## config.mk

```make
export PLATFORM = asap7
export DESIGN_NAME = delay_ramp_ctrl
export DESIGN_NICKNAME = d
export VERILOG_FILES = /design/src/rtl/delay_ctrl_pkg.sv /design/src/rtl/delay_settle_timer.sv /design/src/rtl/delay_ramp_ctrl.sv
export SDC_FILE = /design/constraint.sdc
export NUM_CORES = 1
export LEC_CHECK = 0
export BUFFER_PORTS_ARGS = -buffer_cell BUFx2_ASAP7_75t_R
export CAP_MARGIN = 30
export CORE_ASPECT_RATIO = 0.7
export CORE_MARGIN = 0.5
export CORE_UTILIZATION = 25
export CORNER = BC
export CTS_CLUSTER_SIZE = 30
export DETAILED_ROUTE_END_ITERATION = 16
export PLACE_DENSITY_LB_ADDON = 0.2
export SYNTH_ARGS = -nofsm -noshare
export SYNTH_HDL_FRONTEND = slang
export SYNTH_SLANG_ARGS = --single-unit
```

## constraint.sdc

```tcl
# times in ps, capacitances in fF
create_clock -name clk_i -period 268 [get_ports clk_i]
set_input_delay 40.2 -clock clk_i [delete_from_list [all_inputs] [get_ports clk_i]]
set_output_delay 40.2 -clock clk_i [all_outputs]
set_load 5 [all_outputs]
```

## src/rtl/delay_ctrl_pkg.sv

```systemverilog
// Shared types and helpers for the delay-line ramp controller.
package delay_ctrl_pkg;

  typedef enum logic [2:0] {
    IDLE,
    RAMP,
    CAL_SETTLE,
    CAL_SAMPLE,
    CAL_RETURN
  } ctrl_state_e;

  // Width of a channel index; a single channel still needs one bit.
  function automatic int unsigned chan_w(int unsigned n);
    return (n > 1) ? $clog2(n) : 1;
  endfunction

  // Saturate a requested tap to the last tap of the line.
  function automatic int unsigned clamp_tap(int unsigned tap, int unsigned max_tap);
    return (tap > max_tap) ? max_tap : tap;
  endfunction

endpackage

```

## src/rtl/delay_settle_timer.sv

```systemverilog
// Settle-window counter: counts 0..SettleCycles-1 while enabled, ticks on wrap.
module delay_settle_timer #(
  parameter int SettleCycles = 4
) (
  input  logic clk_i,
  input  logic rst_ni,
  input  logic clr_i,
  input  logic en_i,
  output logic tick_o
);

  localparam int CntW = (SettleCycles > 1) ? $clog2(SettleCycles) : 1;
  localparam logic [CntW-1:0] CntMax = CntW'(SettleCycles - 1);

  logic [CntW-1:0] count_q, count_d;

  assign tick_o = en_i && (count_q == CntMax);

  // Next count: clear wins, otherwise advance and wrap while enabled.
  always_comb begin
    // NOTE: default assignment first so no path through this block infers a latch.
    count_d = count_q;
    if (clr_i) begin
      count_d = '0;
    end else if (en_i) begin
      count_d = tick_o ? '0 : count_q + 1'b1;
    end
  end

  // Counter register with synchronous active-low reset.
  always_ff @(posedge clk_i) begin
    // NOTE: sequential state uses non-blocking assignments so every flop samples pre-edge values.
    if (!rst_ni) count_q <= '0;
    else         count_q <= count_d;
  end

endmodule

```

## src/rtl/delay_ramp_ctrl.sv

```systemverilog
// Multi-channel delay-line controller: glitch-free single-tap ramping and
// calibration sweep searching for the first 0->1 phase-detector transition.
module delay_ramp_ctrl
  import delay_ctrl_pkg::*;
#(
  parameter int NumChannels  = 2,
  parameter int NumSteps     = 16,
  parameter int SettleCycles = 4,
  parameter int ResetDelay   = 0,
  localparam int DelayW      = $clog2(NumSteps),
  localparam int ChanW       = chan_w(NumChannels)
) (
  input  logic                          clk_i,
  input  logic                          rst_ni,
  input  logic                          req_valid_i,
  output logic                          req_ready_o,
  input  logic [ChanW-1:0]              req_chan_i,
  input  logic [DelayW-1:0]             req_delay_i,
  input  logic                          req_cal_i,
  input  logic [NumChannels-1:0]        phase_i,
  output logic [NumChannels*DelayW-1:0] delay_o,
  output logic [NumChannels-1:0]        busy_o,
  output logic                          cal_done_o,
  output logic                          cal_found_o,
  output logic [DelayW-1:0]             cal_tap_o
);

  ctrl_state_e       state_q, state_d;
  logic [ChanW-1:0]  chan_q, chan_d;
  logic [DelayW-1:0] target_q, target_d;
  logic              cal_q, cal_d;
  logic              prev_q, prev_d;
  logic              cal_done_q, cal_done_d;
  logic              cal_found_q, cal_found_d;
  logic [DelayW-1:0] cal_tap_q, cal_tap_d;
  logic [DelayW-1:0] delay_q [NumChannels];

  logic              accept, chan_ok, tick, timer_clr, timer_en;
  logic              code_we;
  logic [DelayW-1:0] code_wd, cur_code, step_code, req_tgt;

  assign req_ready_o = (state_q == IDLE);
  assign accept      = req_valid_i && req_ready_o;
  assign chan_ok     = (32'(req_chan_i) < NumChannels);
  assign cur_code    = delay_q[chan_q];
  assign step_code   = (cur_code > target_q) ? cur_code - 1'b1 : cur_code + 1'b1;
  assign timer_clr   = accept || (state_q == CAL_SAMPLE);
  assign timer_en    = (state_q == RAMP) || (state_q == CAL_SETTLE) || (state_q == CAL_RETURN);

  delay_settle_timer #(
    .SettleCycles(SettleCycles)
  ) u_timer (
    .clk_i (clk_i),
    .rst_ni(rst_ni),
    .clr_i (timer_clr),
    .en_i  (timer_en),
    .tick_o(tick)
  );

  // Next-state logic: request capture, ramp stepping and sweep decisions.
  always_comb begin
    state_d     = state_q;
    chan_d      = chan_q;
    target_d    = target_q;
    cal_d       = cal_q;
    prev_d      = prev_q;
    code_we     = 1'b0;
    code_wd     = cur_code;
    cal_done_d  = 1'b0;
    cal_found_d = cal_found_q;
    cal_tap_d   = cal_tap_q;
    req_tgt     = req_cal_i ? '0 : DelayW'(clamp_tap(32'(req_delay_i), NumSteps - 1));
    unique case (state_q)
      IDLE: begin
        // Out-of-range channels are consumed without any effect.
        if (accept && chan_ok) begin
          chan_d   = req_chan_i;
          target_d = req_tgt;
          cal_d    = req_cal_i;
          if (req_tgt != delay_q[req_chan_i]) state_d = RAMP;
          else if (req_cal_i)                 state_d = CAL_SETTLE;
        end
      end
      RAMP: begin
        if (tick) begin
          code_we = 1'b1;
          code_wd = step_code;
          if (step_code == target_q) state_d = cal_q ? CAL_SETTLE : IDLE;
        end
      end
      CAL_SETTLE: begin
        if (tick) state_d = CAL_SAMPLE;
      end
      CAL_SAMPLE: begin
        if ((cur_code != '0) && !prev_q && phase_i[chan_q]) begin
          state_d     = IDLE;
          cal_done_d  = 1'b1;
          cal_found_d = 1'b1;
          cal_tap_d   = cur_code;
        end else begin
          prev_d = phase_i[chan_q];
          if (32'(cur_code) < NumSteps - 1) begin
            code_we = 1'b1;
            code_wd = cur_code + 1'b1;
            state_d = CAL_SETTLE;
          end else begin
            state_d = CAL_RETURN;
          end
        end
      end
      CAL_RETURN: begin
        // target_q is 0 throughout calibration, so step_code walks down.
        if (tick) begin
          code_we = 1'b1;
          code_wd = step_code;
          if (step_code == '0) begin
            state_d     = IDLE;
            cal_done_d  = 1'b1;
            cal_found_d = 1'b0;
            cal_tap_d   = '0;
          end
        end
      end
      default: state_d = IDLE;
    endcase
  end

  // Control and per-channel tap registers, synchronous active-low reset.
  always_ff @(posedge clk_i) begin
    if (!rst_ni) begin
      state_q     <= IDLE;
      chan_q      <= '0;
      target_q    <= '0;
      cal_q       <= 1'b0;
      prev_q      <= 1'b0;
      cal_done_q  <= 1'b0;
      cal_found_q <= 1'b0;
      cal_tap_q   <= '0;
      // NOTE: the tap array is reset because the delay lines must come up at a known code.
      for (int c = 0; c < NumChannels; c++) delay_q[c] <= DelayW'(ResetDelay);
    end else begin
      state_q     <= state_d;
      chan_q      <= chan_d;
      target_q    <= target_d;
      cal_q       <= cal_d;
      prev_q      <= prev_d;
      cal_done_q  <= cal_done_d;
      cal_found_q <= cal_found_d;
      cal_tap_q   <= cal_tap_d;
      if (code_we) delay_q[chan_q] <= code_wd;
    end
  end

  for (genvar c = 0; c < NumChannels; c++) begin : g_chan
    assign delay_o[c*DelayW +: DelayW] = delay_q[c];
    assign busy_o[c] = (state_q != IDLE) && (chan_q == ChanW'(c));
  end

  assign cal_done_o  = cal_done_q;
  assign cal_found_o = cal_found_q;
  assign cal_tap_o   = cal_tap_q;

endmodule
```

### Word-level counts from Yosys, hierarchy flattened

Memory sizes are Yosys's and may differ from the RTL's. A register that Yosys moved wholly into a read port is not among the register bits.
Index checks and enable logic that the tools add are counted.

| cells by class | value |
|---|---|
| shift operators | 0 |
| reductions and logical operators | 22 |
| div/mod/pow operators | 0 |
| eq/ne operators | 15 |
| add/sub/neg operators | 3 |
| multiply operators | 0 |
| order comparisons | 3 |
| muxes and demuxes | 46 |
| bitwise gates (word level) | 3 |

Operators by type and width:

| cell | number |
|---|---|
| 4-bit two-way mux | 9 |
| 3-bit two-way mux | 10 |
| 1-bit two-way mux | 19 |
| 4-bit case mux with 2 select lines | 2 |
| 3-bit case mux with 5 select lines | 1 |
| 2-bit by 1-bit inequality test with 1-bit output (second input constant) | 7 |
| 7-bit AND reduction | 1 |
| 3-bit by 2-bit equality test with 1-bit output (second input constant) | 2 |
| 1-bit logical AND | 6 |
| 1-bit case mux with 2 select lines | 3 |
| 4-bit by 1-bit adder with 4-bit output (second input constant) | 1 |
| 4-bit equality test | 1 |
| 4-bit > comparator | 1 |
| 4-bit logical NOT | 1 |
| 4-bit < comparator (second input constant) | 1 |
| 2-bit two-way mux | 2 |
| 4-bit inequality test | 1 |
| 2-bit AND reduction | 2 |
| 4-bit AND reduction | 1 |
| 4-bit nonzero test | 1 |
| 2-bit OR reduction | 2 |
| 4-bit OR reduction | 1 |
| 4-bit by 1-bit subtractor with 4-bit output (second input constant) | 1 |
| 3-bit by 1-bit equality test with 1-bit output (second input constant) | 1 |
| other kinds (11) | 15 |

| storage, ports and cells | value |
|---|---|
| output and inout bits | 17 |
| word-level logic and storage cells | 102 |
| input bits | 11 |
| RAM bits | 8 |
| memories | 1 |
| ROM bits | 0 |
| bits in registers | 18 |
| latch bits | 0 |

Memory list:

| memory | depth | bits a word | read ports | clocked after memory_dff | wr ports | line | source |
|---|---|---|---|---|---|---|---|
| delay_q | 2 | 4 | 4 | 1 | 2 | delay_ramp_ctrl.sv:36 | `logic [DelayW-1:0] delay_q [NumChannels];` |

### Depth between registers and ports, before layout

Gate-level depths: netlist of run 1.

| logic depth | value |
|---|---|
| depth after elaboration | 11 |
| gate-level depth with buffers | 11 |
| mapped depth without buffers | 9 |

### Hierarchy

A second synthesis of run 1 with hierarchy kept.

| second synthesis, totals | value |
|---|---|
| cells, all modules | 278 |
| area, all modules | 32.411 um^2 |

Modules (own cells, without submodules):

| module | area an instance (um^2) | cells each | times used |
|---|---|---|---|
| delay_ramp_ctrl | 31.070 | 266 | 1 |
| delay_settle_timer | 1.341 | 12 | 1 |

### Worst setup path after synthesis of run 1

Ideal clock, no wire load.

| path | value |
|---|---|
| kind | register to register |
| start | register with a tool-made name |
| end | register state_q[0] |
| buffers on the path | 1 |
| data arrival time | 263.8 ps |
| period minus slack after synthesis | 278.8 ps |
| cell stages (with the launch flop) | 11 |
| setup time | 15.0 ps |
| required time | 253.0 ps |
| setup slack | -10.8 ps |
| cells stage by stage | DFFHQNx1 > BUFx6f > AND2x2 > AOI21x1 > AND3x1 > XNOR2x2 > OR4x1 > AND5x1 > OR4x1 > OR5x1 > OAI21x1 |

RTL lines:

| what | line | source |
|---|---|---|
| to (signal assigned) | delay_ramp_ctrl.sv:142 | `state_q <= state_d;` |
| to (decl) | delay_ramp_ctrl.sv:28 | `ctrl_state_e state_q, state_d;` |

==> results of run 1 <==
==> placed cells by master, fill, tap and decap left out, drive strengths merged, types with 2 or more instances in the layout <==
cell type / n
AOI211: 2
NAND2: 24
OAI21: 5
BUF: 60
OR2: 7
OA211: 8
AND5: 4
AO221: 2
AO22: 2
XOR2: 2
INV: 31
OR5: 3
NOR3: 2
AOI21: 8
OR3: 13
AOI22: 2
OR4: 5
AND4: 6
OA21: 18
XNOR2: 8
AND2: 19
AO21: 36
NOR2: 12
DFFHQN: 27
AND3: 23
==> routing by layer <==
| metal | up-vias | GRT usage, % | part of all wire [%] |
|---|---|---|---|
| M3 | 153 | 10.3 | 39 |
| M6 | 0 | 0 | 0 |
| M7 | - | 0 | 0 |
| M1 | 1096 | - | - |
| M5 | 0 | 0.437 | 0.61 |
| M2 | 1510 | 19.5 | 52 |
| M4 | 15 | 2.23 | 7.4 |
==> Yosys cell counts, types with 4 or more instances <==
master    instances
NAND2x1          24
XNOR2x2           7
AND4x1            5
BUFx2             9
AND3x1           23
AND5x1            4
AOI21x1           8
NOR2x1           12
OAI21x1           5
OR3x1            12
INVx1            29
AO21x1           35
OR2x2             7
DFFHQNx1         27
OA211x2           8
OR4x1             5
OA21x2           18
AND2x2           17
==> flip-flops by register name (all words and copies together) (netlist names), named ones only <==
signal / count
cal_q: 1
cal_tap_o: 4
chan_q: 1
delay_q: 8
target_q: 4
prev_q: 1
state_q: 3
u_timer.count_q: 2
cal_found_o: 1
cal_done_o: 1
==> report_power, final <==
part,internal [µW],switching (µW),total (µW)
Clock,32.0,50.6,82.7
Combinational,227,233,460
Sequential,179,21.0,200
==> final cells by class <==
cell class / instances / area (µm²)
repair buffers: 56 / 4.68
inverters: 31 / 1.43
flip-flops and latches: 27 / 7.87
fillers: 621 / 90.0
clock buffers: 4 / 0.379
well taps: 70 / 2.04
multi-input cells: 215 / 22.2
==> worst min-delay path: stages <==
cell,delay (ps)
BUFx2,11
AO21x1,14
AND3x1,11
==> worst max-delay path by stage <==
stage | slack [ps] | to | startpoint
detailed placement | -2 | delay_q[1][3] | flip-flop
floorplan | 0.7 | state_q[0] | flip-flop
CTS | 0.5 | cal_done_o | flip-flop
global placement | -4 | delay_q[0][3] | flip-flop
global route | -8 | state_q[0] | flip-flop
finish | -2 | state_q[0] | flip-flop
==> metrics by stage <==
step                      area (µm²)  instances  power [µW]  util [%]
after floorplan                 32.8        288         585         -
after global routing            38.6        403         767      30.0
after detailed placement        38.1        399         662      29.6
after global placement          38.1        399         664      29.6
after CTS                       38.5        403         740      29.9
final                           38.6        403         742      30.0
==> cells by family (layout without fill, tap and decap cells) <==
| logic type | after synthesis | count (layout) | synth area share [%] |
|---|---|---|---|
| simple gates | 118 | 118 | 33.7 |
| compound gates | 86 | 86 | 28.3 |
| buf+inv | 46 | 91 | 8.58 |
| flops | 27 | 27 | 24.1 |
| xor+xnor | 10 | 10 | 4.96 |
| fa+ha+maj | 1 | 1 | 0.402 |
==> results.py, run 1 <==
metrics = {
    "grt": {
        "grt_overflow": 0,
        "grt_pass1_wl_mm": 1.26,
        "grtUsageTotal_pct": 6.61,
        "grt_max_degree": 20,
        "grt_pass1_vias": 2396,
    },
    "min_path": {
        "whs_path_depth": 3,
        "min_to": "target_q[0]",
        "min_path_type": "input pin to flip-flop",
        "min_from": "req_delay_i[0]",
    },
    "die": {
        "core_area_um2": 129,
        "die_x_um": 14.7,
        "io_pins": 28,
        "die_height_um": 10.6,
        "fp.dieArea_um2": 155,
        "placementRows": 35,
        "initial_core_util_pct": 25.4,
    },
    "synth": {
        "synth_nets": 299,
        "synthTopCellsByArea": "DFFHQNx1 (24%), AO21x1 (9.4%), NAND2x1 (6.4%)",
        "ys_types": 42,
        "synth_area_um2": 32.6,
        "ys_seq_area_share_pct": 24.1,
        "async_flop_share_pct": 0,
        "yosys_warnings": 1,
        "synth_top_cell_by_area": "DFFHQNx1",
        "ys.flop_type": "DFFHQNx1",
        "syn_inst": 288,
        "ys_ff_latch": 27,
        "yosys.area.top_type_share_pct": 24.1,
        "synth_area_per_cell_um2": 0.113,
    },
    "sta": {
        "maxSlewHeadroom_pct": 78.5,
        "fmax_mhz": 3710,
        "finalSetupTns_ps": -1.74,
        "rsz0062_at_grt": "true",
        "period_share_pct": 101,
        "holdWs_ps": 20.2,
        "final-hold-violation-count": 0,
        "worst_slack_ps": -1.74,
        "fin_skew_ps": 2.52,
        "worstMarginPinSlew_ps": 68.8,
        "setup_viol": 1,
        "min_period_ps": 270,
        "drv_slew": 0,
    },
    "flow_run": {
        "maxCapViolCount": 0,
    },
    "cts": {
        "clk_path_buf_depth": 2,
        "ctsResizeCount": 0,
        "cts.hold.buffers_added": 0,
        "clock_latency_ps": 43,
        "htreeDepth": 1,
        "cts_tree": "done",
        "cts_sinks": 27,
        "path_clk_slew_ps": 22,
        "postCtsSetupBuffers": 0,
        "clock_tree.root_cell": "BUFx4",
        "cts_buffers": 3,
    },
    "power_and_ir_drop": {
        "power.density_nw_per_um2": 19200,
        "p_leak_uw": 0.0273,
        "vdd_drop_max_uv": 4190,
    },
    "worst_setup_path": {
        "r2r-end": "state_q[0]",
        "slowest_delay_ps": 41,
        "cp_top_family": "simple AND/OR/NAND/NOR gates",
        "r2r_setup_slack_ps": -2,
        "crit_cells": 10,
        "cp.required_ps": 302,
        "cp_slowest_cell": "DFFHQNx1",
        "crit_fanout": 8,
        "cp-end-kind": "flip-flop",
        "crit_buf_inv": 1,
        "rr_worst_depth": 10,
        "path_cells": "BUFx6f -> NAND2x2 -> OA211x2 -> MAJx2 -> AO21x2 -> OR4x1 -> AND5x1 -> OR4x1 -> OR5x1 -> OAI21x1",
        "cp_common_cell": "OR4x1",
        "worstSetupPathType": "flip-flop to flip-flop",
        "arrival_ps": 304,
        "startpoint_type": "flip-flop",
    },
    "status": {
        "status": "complete, but fails checks",
        "violations": "setup timing",
    },
    "route": {
        "m2_length_um": 430,
        "m3_length_um": 323,
        "wl_per_cell_um": 2.04,
        "first_iter_violations": 32,
        "antenna_left": 0,
        "routed_wl_um": 821,
        "m4_length_um": 61,
        "drt_pass1_iterations": 2,
        "post-route-drc-count": 0,
        "via_per_inst": 6.88,
        "vias": 2774,
    },
    "place": {
        "hpwl_um": 669,
        "routabilityCongestion": 0.565,
        "portBuffers": 27,
        "dpl_worst_slack_ps": -2.26,
    },
    "finish": {
        "fin_nets": 345,
        "drive_above_1_share_pct": 40.5,
        "area_delta_synth_final_pct": 18.4,
        "diodes": 0,
    },
}
Note: power is estimated with default switching activity, not from simulation.
==> run 2: changes to the inputs <==
Settings changed: ABC_AREA from default to 1, SETUP_SLACK_MARGIN from default to 2.0.
==> run 2 against run 1 <==
  * The flow now finishes without violations
  * Sequential power barely moved
  * Worst setup slack gained 15 ps
  * Clock skew rose by 0.81 ps
  * Synthesized cell count up 11%
  * Non-clock buffer count is 13 higher
  * Die area rose by 12%
  * Flip-flop and latch count did not move
  * Largest cell class unchanged
  * Largest power group unchanged
==> results.py, run 2 <==
metrics = {
    "finish": {
        "largest_reg_flops": 8,
        "layout_common_cells": "BUFx3 (39), NOR2x1 (38), NAND2x1 (37), INVx1 (36), OAI21x1 (31)",
        "stdcell_count": 457,
        "area_delta_synth_final_pct": 20.7,
        "diodes": 0,
        "num-fill-cells": 693,
        "top_register": "delay_q",
        "fin_nets": 395,
        "stdcell_area_um2": 44.7,
        "drive_above_1_share_pct": 38.6,
        "layout_commonest_cell": "BUFx3",
        "final_core_util_pct": 30.9,
    },
    "grt": {
        "grt_pass1_wl_mm": 1.34,
        "grt_pass1_vias": 2595,
        "grt_max_degree": 17,
        "grt_overflow": 0,
        "grtUsageTotal_pct": 6.14,
    },
    "power_and_ir_drop": {
        "p_comb_share_pct": 57.8,
        "vdd_drop_max_uv": 3720,
        "power.density_nw_per_um2": 17600,
        "p_leak_uw": 0.0317,
        "p_int_uw": 443,
        "p_sw_uw": 341,
        "seq_power_share_pct": 25.9,
        "p_clk_share_pct": 16.3,
        "p_sw_share_pct": 43.5,
    },
    "synth": {
        "async_flop_share_pct": 0,
        "synth_area_um2": 37.0,
        "synth_top_cell_by_area": "DFFHQNx1",
        "ys.flop_type": "DFFHQNx1",
        "yosys-top-cells-count": "NAND2x1 (39), NOR2x1 (39), INVx1 (37)",
        "ys_seq_area_share_pct": 21.3,
        "syn_inst": 321,
        "yosys.area.top_type_share_pct": 21.3,
        "ys_types": 33,
        "synthTopCellsByArea": "DFFHQNx1 (21%), OAI21x1 (9.8%), NAND2x1 (9.2%)",
        "yosys_warnings": 1,
        "synth_area_per_cell_um2": 0.115,
        "ys_ff_latch": 27,
        "synth_nets": 332,
    },
    "die": {
        "die_height_um": 11.2,
        "initial_core_util_pct": 25.6,
        "io_pins": 28,
        "die_x_um": 15.5,
        "core_area_um2": 145,
        "fp.dieArea_um2": 174,
        "placementRows": 37,
    },
    "cts": {
        "htreeDepth": 1,
        "clock_tree.root_cell": "BUFx4",
        "clk_path_buf_depth": 2,
        "cts_sinks": 27,
        "cts_tree": "done",
        "cts.hold.buffers_added": 0,
        "path_clk_slew_ps": 23,
        "clock_latency_ps": 42,
        "cts_buffers": 3,
    },
    "route": {
        "post-route-drc-count": 0,
        "drt_pass1_iterations": 2,
        "routed_wl_um": 851,
        "via_per_inst": 6.14,
        "m4_length_um": 38,
        "wl_per_cell_um": 1.86,
        "antenna_left": 0,
        "m3_length_um": 336,
        "m2_length_um": 468,
        "vias": 2805,
        "first_iter_violations": 26,
    },
    "sta": {
        "drv_slew": 0,
        "rsz0062_at_grt": "true",
        "fmax_mhz": 3920,
        "min_period_ps": 255,
        "worstMarginPinSlew_ps": 53.2,
        "period_share_pct": 95.1,
        "setup_viol": 0,
        "holdWs_ps": 14.2,
        "maxSlewHeadroom_pct": 83.4,
        "fin_skew_ps": 3.33,
        "final-hold-violation-count": 0,
        "finalSetupTns_ps": 0,
    },
    "place": {
        "portBuffers": 27,
        "dp_cells": 450,
        "routabilityCongestion": 0.560,
        "placed_area_um2": 43.4,
        "hpwl_um": 758,
    },
    "min_path": {
        "whs_path_depth": 2,
        "min_path_type": "input pin to flip-flop",
    },
    "worst_setup_path": {
        "startpoint_type": "flip-flop",
        "r2r-end": "delay_q[0][1]",
        "worstSetupPathType": "flip-flop to flip-flop",
        "cp-end-kind": "flip-flop",
        "arrival_ps": 290,
        "crit_fanout": 6,
        "cp-endpoint": "delay_q[0][1]",
        "cp.required_ps": 303,
        "r2r_setup_slack_ps": 13,
        "rr_worst_depth": 15,
    },
    "flow_run": {
        "maxCapViolCount": 0,
    },
    "status": {
        "status": "complete, no violations",
    },
}
[run 2: layout make-up]
cell class / instances / area, µm² / share of cell area (%)
clock buffers: 4 / 0.744 / 1.66
inverters: 51 / 2.55 / 5.71
multi-input cells: 232 / 25.6 / 57.2
flip-flops and latches: 27 / 7.87 / 17.6
well taps: 74 / 2.16 / 4.83
repair buffers: 69 / 5.79 / 13.0
[run 2: what timing repair did]
action | CTS | global route
resized for setup | 1 | 5
setup buffers | 0 | 3
pin swaps | 0 | 8
endpoints found under the setup margin | 1 | 13
[run 2: worst max-delay path, stage by stage, from the launching register on]
cell and delay (ps):
DFFHQNx1 40, BUFx6f 18, BUFx4f 18, NAND2x1 19
NAND2x2 13, NOR2x2 14, NAND2x2 8, OA21x2 21
NOR2x2 12, INVx3 10, NOR2x2 12, NOR2x2 11
AO21x2 25, INVx2 9, NAND2x1 8, OAI21x1 6
[run 2: per-layer routing]
| layer | up-vias | GRT usage (%) | part of all wire, % |
|---|---|---|---|
| M4 | 17 | 1.06 | 4.5 |
| M7 | - | 0 | 0 |
| M6 | 0 | 0 | 0 |
| M2 | 1552 | 18.3 | 55 |
| M5 | 0 | 0.557 | 0.94 |
| M1 | 1155 | - | - |
| M3 | 81 | 10.0 | 39 |
[run 2: cell families after synthesis]
group	Yosys count	synth area share [%]
AOI/OAI and AO/OA	89	27.0
xor gates and xnor gates	11	4.77
buffers and inverters	62	10.2
DFF	27	21.3
and+or+nand+nor	132	36.8
[run 2: how the worst min path moves through the flow]
stage                 start            to  slack (ps)
2_1_floorplan  cal_tap_o[3]  cal_tap_o[3]          35
3_3_place_gp   cal_tap_o[3]  cal_tap_o[3]          37
3_5_place_dp   cal_tap_o[3]  cal_tap_o[3]          37
4_1_cts           req_cal_i         cal_q          14
5_1_grt           req_cal_i         cal_q          14
6_report          req_cal_i         cal_q          14
[run 2: power groups by stage]
stage	clock (µW)	sequential, µW	combinational (µW)
after floorplan	0	207	376
after detailed placement	0	210	453
after global routing	133	204	475
after global placement	0	210	455
after CTS	131	203	455
final	128	203	454
[run 2: through the flow]
step                      power, µW  setup WS [ps]
final                           784           13.1
after global routing            812           1.65
after CTS                       788           5.94
after detailed placement        663           3.45
after global placement          664           5.05
after floorplan                 583           9.80
==> run 3: changes to the inputs <==
Settings changed: ABC_AREA 1 to default.
==> run 3 against run 2 <==
  * Clock power fell by 34%
  * Cell count fell by 9.2%
  * The run now ends with setup timing unresolved
  * Sequential share of layout area rose by 2.1 points
  * Flip-flop and latch count did not move
==> results.py, run 3 (synthesis gave the netlist of run 1 again) <==
metrics = {
    "status": {
        "status": "complete, but fails checks",
        "violations": "setup timing",
    },
    "power_and_ir_drop": {
        "power.density_nw_per_um2": 19400,
        "vdd_drop_max_uv": 3510,
        "p_leak_uw": 0.0287,
    },
    "sta": {
        "final-hold-violation-count": 0,
        "fmax_mhz": 3720,
        "period_share_pct": 100,
        "setup_viol": 1,
        "worst_slack_ps": -0.669,
        "maxSlewHeadroom_pct": 78.1,
        "rsz0062_at_grt": "true",
        "fin_skew_ps": 2.46,
        "holdWs_ps": 20.3,
        "min_period_ps": 269,
        "drv_slew": 0,
        "finalSetupTns_ps": -0.669,
        "worstMarginPinSlew_ps": 69.9,
    },
    "finish": {
        "diodes": 0,
        "area_delta_synth_final_pct": 22.0,
        "drive_above_1_share_pct": 43.5,
        "ff_latch_area_um2": 7.87,
        "fin_nets": 357,
        "layout_common_cells": "BUFx3 (37), AO21x1 (33), INVx1 (29), BUFx2 (28), DFFHQNx1 (27)",
        "top_register": "delay_q",
        "stdcell_area_um2": 39.8,
        "multi_input_area_um2": 22.3,
        "num-fill-cells": 620,
        "largest_reg_flops": 8,
        "layout_commonest_cell": "BUFx3",
    },
    "cts": {
        "clock_tree.root_cell": "BUFx4",
        "cts_buffers": 3,
        "htreeDepth": 1,
        "path_clk_slew_ps": 23,
        "clk_path_buf_depth": 2,
        "cts_tree": "done",
        "clock_latency_ps": 43,
        "cts_sinks": 27,
    },
    "grt": {
        "grt_overflow": 0,
        "grt_max_degree": 19,
        "grtUsageTotal_pct": 6.72,
        "grt_pass1_wl_mm": 1.28,
        "grt_pass1_vias": 2445,
    },
    "die": {
        "die_x_um": 14.7,
        "fp.dieArea_um2": 155,
        "placementRows": 35,
        "core_area_um2": 129,
        "die_height_um": 10.6,
        "initial_core_util_pct": 25.4,
        "io_pins": 28,
    },
    "worst_setup_path": {
        "cp.required_ps": 303,
        "arrival_ps": 303,
        "worstSetupPathType": "flip-flop to flip-flop",
        "cp-end-kind": "flip-flop",
        "startpoint_type": "flip-flop",
        "crit_fanout": 7,
    },
    "route": {
        "vias": 2827,
        "post-route-drc-count": 0,
        "routed_wl_um": 842,
        "first_iter_violations": 48,
        "drt_pass1_iterations": 4,
        "wl_per_cell_um": 2.03,
        "via_per_inst": 6.81,
        "antenna_left": 0,
    },
    "place": {
        "placed_area_um2": 38.7,
        "routabilityCongestion": 0.567,
        "portBuffers": 27,
        "hpwl_um": 675,
    },
    "min_path": {
        "min_path_type": "input pin to flip-flop",
        "min_from": "req_delay_i[0]",
    },
    "flow_run": {
        "maxCapViolCount": 0,
    },
}
==> run 3: worst paths after layout <==
path | endpoint | slack, ps | cells past startpoint
max | state_q[0] | -0.7 | 10
min | target_q[0] | 20 | 3
min reg2reg | delay_q[0][2] | 50 | 2
max reg2reg | state_q[0] | -0.7 | 10
==> run 3: worst max-delay path, cell delays in order, from the launching register on <==
cell and delay (ps):
DFFHQNx1 41, BUFx6f 18, AND2x4 16, AOI21x1 13
AO22x2 29, AO21x2 28, OR4x1 27, AND5x1 15
OR4x1 28, OR5x1 35, OAI21x1 7
==> run 3: what timing repair did <==
action / in CTS / in global routing
hold buffers: 0 / 0
endpoints found under the setup margin: 12 / 12
resized for setup: 3 / 3
pin swaps: 8 / 10
endpoints found under the hold margin: 0 / 0
setup buffers: 2 / 5
==> run 3: cell type report <==
cell class,count,share of cell area [%]
multi-input cells,215,56.0
flip-flops and latches,27,19.8
repair buffers,68,14.5
well taps,70,5.12
inverters,31,3.59
clock buffers,4,0.952
==> run 3: power breakdown <==
part / switching (µW) / total (µW) / internal (µW) / leakage [µW]
logic: 242 / 491 / 249 / 0.0240
clock network: 52.6 / 84.6 / 32.1 / 0.000272
registers: 20.2 / 199 / 179 / 0.00442
total: 315 / 774 / 459 / 0.0287
==> run 3: through the flow <==
step                      power [µW]  worst slack [ps]  std cells  utilization, %
after global placement           675             -7.41        404            30.1
after global routing             799             -6.39        415            31.0
after CTS                        762         -0.000167        410            30.6
after detailed placement         673             -6.71        404            30.1
final                            774            -0.669        415            31.0
after floorplan                  587              1.31        288               -
==> run 3: layer usage <==
layer / wire length (µm) / global-route usage (%)
M3: 334 / 10.5
M5: 5 / 0.410
M7: 0 / 0
M4: 69 / 1.97
M6: 0 / 0
M2: 431 / 20.1
